===== config.mk =====
export PLATFORM = asap7
export DESIGN_NAME = hamming_tx_ctrl
export DESIGN_NICKNAME = d
export VERILOG_FILES = /design/src/rtl/hamming_tx_ctrl.sv
export SDC_FILE = /design/constraint.sdc
export NUM_CORES = 1
export LEC_CHECK = 0
export ABC_CLOCK_PERIOD_IN_PS = 440
export BUFFER_PORTS_ARGS = -buffer_cell BUFx2_ASAP7_75t_R
export CORE_MARGIN = 1
export CORE_UTILIZATION = 48
export CORNER = BC
export DETAILED_ROUTE_END_ITERATION = 12
export GPL_ROUTABILITY_DRIVEN = 0
export GPL_TIMING_DRIVEN = 0
export PLACE_DENSITY = 0.65
export SYNTH_ARGS = -nofsm -noshare
export SYNTH_HDL_FRONTEND = slang
export SYNTH_SLANG_ARGS = --single-unit

===== constraint.sdc =====
# times in ps, capacitances in fF
create_clock -name clk -period 440 [get_ports clk]
set_input_delay 88 -clock clk [delete_from_list [all_inputs] [get_ports clk]]
set_output_delay 88 -clock clk [all_outputs]
set_load 1 [all_outputs]

===== src/rtl/hamming_tx_ctrl.sv =====
// Serial extended-Hamming (16,11) SECDED frame sequencer: builds the frame one
// position per clock, appends parity, then streams it under back-pressure.
module hamming_tx_ctrl #(
  parameter bit MSB_FIRST = 1'b0
) (
  input  logic        clk,
  input  logic        rst,
  input  logic [10:0] din,
  input  logic        din_valid,
  output logic        din_ready,
  output logic        dataout,
  output logic        dout_valid,
  input  logic        dout_ready,
  output logic        frame_start,
  output logic        frame_end,
  output logic [15:0] codeword,
  output logic        busy
);

  typedef enum logic [1:0] {IDLE, LOAD, PARITY, SEND} state_t;

  state_t      state_q;
  logic [3:0]  pos_q;
  logic [3:0]  beat_q;
  logic [10:0] data_q;
  logic [15:0] frame_q;
  logic [3:0]  par_q;
  logic        din_ready_q;
  logic        dout_valid_q;
  logic        dataout_q;
  logic        frame_start_q;
  logic        frame_end_q;
  logic [15:0] codeword_q;
  logic        busy_q;

  logic        is_par_pos;
  logic        p0;
  logic [15:0] full_frame_d;

  function automatic logic pick(input logic [15:0] f, input logic [3:0] b);
    pick = MSB_FIRST ? f[4'd15 - b] : f[b];
  endfunction

  // par_q[k] is the accumulator for parity bit p(2^k).
  always_comb begin
    is_par_pos   = ((pos_q & (pos_q - 4'd1)) == 4'd0);
    p0           = (^frame_q) ^ (^par_q);
    full_frame_d = frame_q | {7'b0, par_q[3], 3'b0, par_q[2], 1'b0, par_q[1], par_q[0], p0};
  end

  always_ff @(posedge clk or posedge rst) begin
    if (rst) begin
      state_q       <= IDLE;
      pos_q         <= '0;
      beat_q        <= '0;
      data_q        <= '0;
      frame_q       <= '0;
      par_q         <= '0;
      din_ready_q   <= 1'b0;
      dout_valid_q  <= 1'b0;
      dataout_q     <= 1'b0;
      frame_start_q <= 1'b0;
      frame_end_q   <= 1'b0;
      codeword_q    <= '0;
      busy_q        <= 1'b0;
    end else begin
      case (state_q)
        IDLE: begin
          din_ready_q <= 1'b1;
          if (din_valid && din_ready_q) begin
            data_q      <= din;
            frame_q     <= '0;
            par_q       <= '0;
            pos_q       <= 4'd1;
            din_ready_q <= 1'b0;
            busy_q      <= 1'b1;
            state_q     <= LOAD;
          end
        end
        LOAD: begin
          if (is_par_pos) begin
            frame_q[pos_q] <= 1'b0;
          end else begin
            frame_q[pos_q] <= data_q[0];
            data_q         <= data_q >> 1;
            par_q          <= par_q ^ (pos_q & {4{data_q[0]}});
          end
          if (pos_q == 4'd15) begin
            state_q <= PARITY;
          end else begin
            pos_q <= pos_q + 4'd1;
          end
        end
        PARITY: begin
          frame_q       <= full_frame_d;
          codeword_q    <= full_frame_d;
          beat_q        <= '0;
          dout_valid_q  <= 1'b1;
          dataout_q     <= pick(full_frame_d, 4'd0);
          frame_start_q <= 1'b1;
          frame_end_q   <= 1'b0;
          state_q       <= SEND;
        end
        SEND: begin
          // Outputs are precomputed for the beat that follows the handshake.
          if (dout_ready) begin
            if (beat_q == 4'd15) begin
              dout_valid_q  <= 1'b0;
              dataout_q     <= 1'b0;
              frame_start_q <= 1'b0;
              frame_end_q   <= 1'b0;
              busy_q        <= 1'b0;
              din_ready_q   <= 1'b1;
              state_q       <= IDLE;
            end else begin
              beat_q        <= beat_q + 4'd1;
              dataout_q     <= pick(frame_q, beat_q + 4'd1);
              frame_start_q <= 1'b0;
              frame_end_q   <= (beat_q == 4'd14);
            end
          end
        end
        default: state_q <= IDLE;
      endcase
    end
  end

  assign din_ready   = din_ready_q;
  assign dout_valid  = dout_valid_q;
  assign dataout     = dataout_q;
  assign frame_start = frame_start_q;
  assign frame_end   = frame_end_q;
  assign codeword    = codeword_q;
  assign busy        = busy_q;

endmodule

Word level (Yosys, flattened, before mapping)

Cells that the tools add are included.

Shifts and indexed selects: 0
Equality and inequality tests: 13
$mul: 0
Reductions and logical operators: 19
Add/subtract/negate cells: 3
Divide/modulo/power cells: 0
Mux-type cells: 42
Bitwise operators: 7
Order comparisons: 3

Operators by type and width:

| cell                                                                          | count |
|---|---|
| 16-bit one-hot mux with 3 select lines                                        | 1 |
| 16-bit 2-to-1 mux                                                             | 2 |
| 4-bit 2-to-1 mux                                                              | 6 |
| 4-bit one-hot mux with 2 select lines                                         | 3 |
| 11-bit 2-to-1 mux                                                             | 2 |
| 11-bit one-hot mux with 2 select lines                                        | 1 |
| 16-bit AND                                                                    | 1 |
| 16-bit bitwise mux                                                            | 1 |
| 16-bit inverter                                                               | 1 |
| 16-bit by 9-bit OR with 16-bit output                                         | 1 |
| 16-bit XOR reduction                                                          | 1 |
| 3-bit AND reduction                                                           | 5 |
| 2-bit != test (second input constant)                                         | 7 |
| 1-bit 2-to-1 mux                                                              | 13 |
| 4-bit == test (second input constant)                                         | 3 |
| 1-bit one-hot mux with 2 select lines                                         | 6 |
| 4-bit by 5-bit less-than comparator with 1-bit output (second input constant) | 2 |
| 4-bit by 1-bit adder with 4-bit output (second input constant)                | 2 |
| 4-bit AND                                                                     | 2 |
| 2-bit 2-to-1 mux                                                              | 4 |
| 2-bit one-hot mux with 4 select lines                                         | 1 |
| 4-bit AND reduction                                                           | 2 |
| 2-bit nonzero test                                                            | 3 |
| 1-bit binary-select mux with 4-bit select                                     | 1 |
| other kinds (13)                                                              | 16 |

Latch bits: 0
RAM bits: 0
Memories: 0
Register bits after elaboration: 63
ROM bits: 0
Input bits: 15
Logic and storage cells: 100
Output and inout bits: 22

Depth between registers and ports, before layout

Depth after elaboration: 8
Gate-level depth with buffers: 8
Gate-level depth less buffers: 6

Worst setup path before layout

OpenSTA, ideal clock, no wires.

Path type: in2reg
From: in din_valid
To: reg par_q[3]
Stages on the path: 6
Buffers on the path: 0
Required time: 425.4 ps
Slack: 222.2 ps
Data arrival time: 203.1 ps
Setup time: 14.6 ps
Path through: INVx1 -> OR3x2 -> OA21x2 -> OR3x1 -> XOR2x2 -> AND2x2

Cells in the longest elaborated chain, start to end: 3

Ends and longest elaborated chain:

| element                       | RTL line | text |
|---|---|---|
| start: declaration            | 9        | `input logic din_valid,` |
| 1-bit logical AND             | 70       | `if (din_valid && din_ready_q) begin` |
| 2-bit != test (no line)       | -        |  |
| 3-bit AND reduction (no line) | -        |  |
| end signal: assignment        | 86       | `par_q <= par_q ^ (pos_q & {4{data_q[0]}});` |
| end: declaration              | 27       | `logic [3:0] par_q;` |

No other way between the ends.
A chain may end at the register's enable or synchronous reset.

Final worst setup path

From: reg frame_q[6]
To: reg codeword_q[0] (netlist: codeword[0])

Cells in the longest elaborated chain, start to end: 3

Ends and longest elaborated chain:

| element                               | RTL line | text |
|---|---|---|
| start: declaration                    | 26       | `logic [15:0] frame_q;` |
| start signal: indexed assignment      | 84       | `frame_q[pos_q] <= data_q[0];` |
| start signal: assignment              | 95       | `frame_q <= full_frame_d;` |
| 16-bit XOR reduction                  | 47       | `p0 = (^frame_q) ^ (^par_q);` |
| 1-bit bitwise XOR                     | 47       |  |
| 16-bit by 9-bit OR with 16-bit output | 48       | `full_frame_d = frame_q \| {7'b0, par_q[3], 3'b0, par_q[2], 1'b0, par_q[1], par_q[0], p0};` |
| end signal: assignment                | 96       | `codeword_q <= full_frame_d;` |
| end: declaration                      | 33       | `logic [15:0] codeword_q;` |

No other way between the ends.

==> out/qor.yml <==
status: "finished clean"
initial_core_util: 0.498
synth_compound_area_frac: 0.243
vias_per_cell: 6.60
p_int_uw: 879
clock-root-buffer: "BUFx2"
whs_path_depth: 1
pin_count: 37
syn_inst: 383
drc_errors: 0
p_leak_nw: 33.1
p_seq_frac: 0.302
stdcell_count: 573
required_ps: 473
ctsHtreeMaxLevel: 3
cts_resized: 0
slew_viol_final: 0
synth_seq_cells: 63
dieHeight_um: 12.6
clk_pin_slew_ps: 23
end_kind: "flop"
grt.busiest_layer: "M2"
die_area_um2: 158
p_switching_uw: 547
setup_viol: 0
clockBufferDepth: 2
min_period_ps: 217
yosys_warnings: 1
syn2layout_area_growth_pct: 17.9
vias: 3781
ff2ff_path_depth: 6
async_flop_share: 1.00
synth_area_um2: 53.8
timing.slew.headroom: 0.733
crit_family: "XOR/XNOR gates"
ir_drop_uv: 7500
fin_util: 0.587
diodes: 0
m4_usage: 0.0187
switching_share: 0.384
post_cts.repair.setup_buffers: 0
pre_cts_ws_ps: 198
fin_crit_sh: 0.494
reg2reg_slack_ps: 223
m2_usage: 0.202
coreArea_um2: 108
worstMarginPinSlew_ps: 85.4
yosys.cell_types.count: 27
routed_wl_mm: 1.07
synth_fa_ha_area_frac: 0
grt_max_degree: 44
power.total_mw: 1.43
layout.nets: 508
hold_buffers: 0
grt_pass1_wl_mm: 1.73
yosys.area_share.simple: 0.168
drt_iter0_drc: 122
wl_per_cell_um: 1.87
worst-path-stages: 6
fin_worst_skew_ps: 3.64
critPathKind: "reg -> reg"
clock_power_share: 0.119
layout_setup_ws_ps: 223
p_comb_frac: 0.579
drive_gt1_frac: 0.340
drv_cap: 0
worstPathBufferInverterCount: 0
synth_ff_type: "DFFASRHQNx1"
clock_latency_ps: 46
overflow: 0
final_area_um2: 63.4
synth_comb_area_leader: "compound AO/OA/AOI/OAI gates"
synth.avg_cell_area_um2: 0.141
cts_tree: "built"
min_path_type: "reg -> reg"
path_max_fanout: 4
synth_xor_area_frac: 0.0696
power_density_nw_per_um2: 22500
numCtsBuffers: 9
critPathSlowestCell: "DFFASRHQNx1"
path_cells: "XOR2x2 > XNOR2x1 > XNOR2x1 > XNOR2x2 > XOR2x2 > OA22x2"
clock.fmax_mhz: 4600
m3_usage: 0.164
fin_tns_setup_ps: 0
dr.pass1.iters: 2
clock_sinks: 63
dpl_cell_area_um2: 61.7
finalHoldViolCount: 0
yosysSeqAreaShare: 0.444
dp_cells: 558
rows: 38
antenna_left: 0
grt.total_usage: 0.0840
grt_setup_unrepaired: "false"
mostFrequentLayoutCells: "63 x DFFASRHQNx1, 63 x TIEHIx1, 59 x BUFx2, 48 x INVx1, 32 x NAND2x1"
port_buffers: 36
grt_pass1_vias: 3443
timing.hold.ws_ps: 38.3
arrival_ps: 250
slowest_delay_ps: 59
cp-start-kind: "flop"
die_x_um: 12.6
dp_hpwl_um: 807
==> final cells by class <==
type / instances / area [µm²]
Buffer: 22 / 1.74
Clock buffer: 14 / 1.66
Clock inverter: 1 / 0.0729
Fill cell: 616 / 44.6
Inverter: 52 / 2.33
Multi-Input combinational cell: 245 / 25.8
Sequential cell: 63 / 23.9
Tap cell: 76 / 2.22
Tie cell: 63 / 2.76
Timing Repair Buffer: 37 / 2.95
==> synth_stat cells (10+ instances only) <==
library cell  count  share of area
AND2x2           16          0.026
AND3x1           10          0.016
AO21x1           29          0.047
AOI21x1          20          0.043
BUFx2            13          0.018
DFFASRHQNx1      63           0.44
INVx1            49          0.040
NAND2x1          32          0.052
OA211x2          21          0.046
OA21x2           26          0.049
OR3x1            24          0.039
XNOR2x2          12          0.036
==> cell families (layout without fill, tap and decap cells) <==
logic type	after synthesis	after routing
buffers and inverters	74	126
XOR/XNOR	23	23
AND/OR/NAND/NOR	102	102
flip-flops	63	63
other	1	63
AO/OA/AOI/OAI	120	120
==> path summary, 6_finish.rpt <==
kind                                         from                       to
min reg2reg                 frame_end$_DFFE_PP0P_    frame_end$_DFFE_PP0P_
max                        frame_q[6]$_DFFE_PP0P_  codeword[0]$_DFFE_PP0P_
max reg2reg                frame_q[6]$_DFFE_PP0P_  codeword[0]$_DFFE_PP0P_
min in group asynchronous                     rst   data_q[10]$_DFFE_PP0P_
max in group asynchronous                     rst    beat_q[0]$_DFFE_PP0P_
min                         frame_end$_DFFE_PP0P_    frame_end$_DFFE_PP0P_
==> power groups by stage <==
stage | Sequential (mW) | Combinational (mW) | Clock (mW)
detailed placement | 0.439 | 0.824 | 0
floorplan | 0.427 | 0.714 | 0
global route | 0.438 | 0.860 | 0.179
global placement | 0.439 | 0.819 | 0
CTS | 0.432 | 0.827 | 0.171
finish | 0.431 | 0.826 | 0.170
==> metal layers <==
metal | share of wire | routed length, µm
M6 | 0 | 0
M5 | 0.028 | 30
M4 | 0.081 | 87
M7 | 0 | 0
M2 | 0.40 | 425
M3 | 0.49 | 524
==> sequential cells by signal, summed over array words and instances (netlist names) <==
name         flops
dout_valid       1
data_q          11
frame_q         16
frame_start      1
busy             1
frame_end        1
din_ready        1
state_q          2
dataout          1
pos_q            4
beat_q           4
par_q            4
codeword        16
No activity file was read; power rests on OpenSTA's default activity.
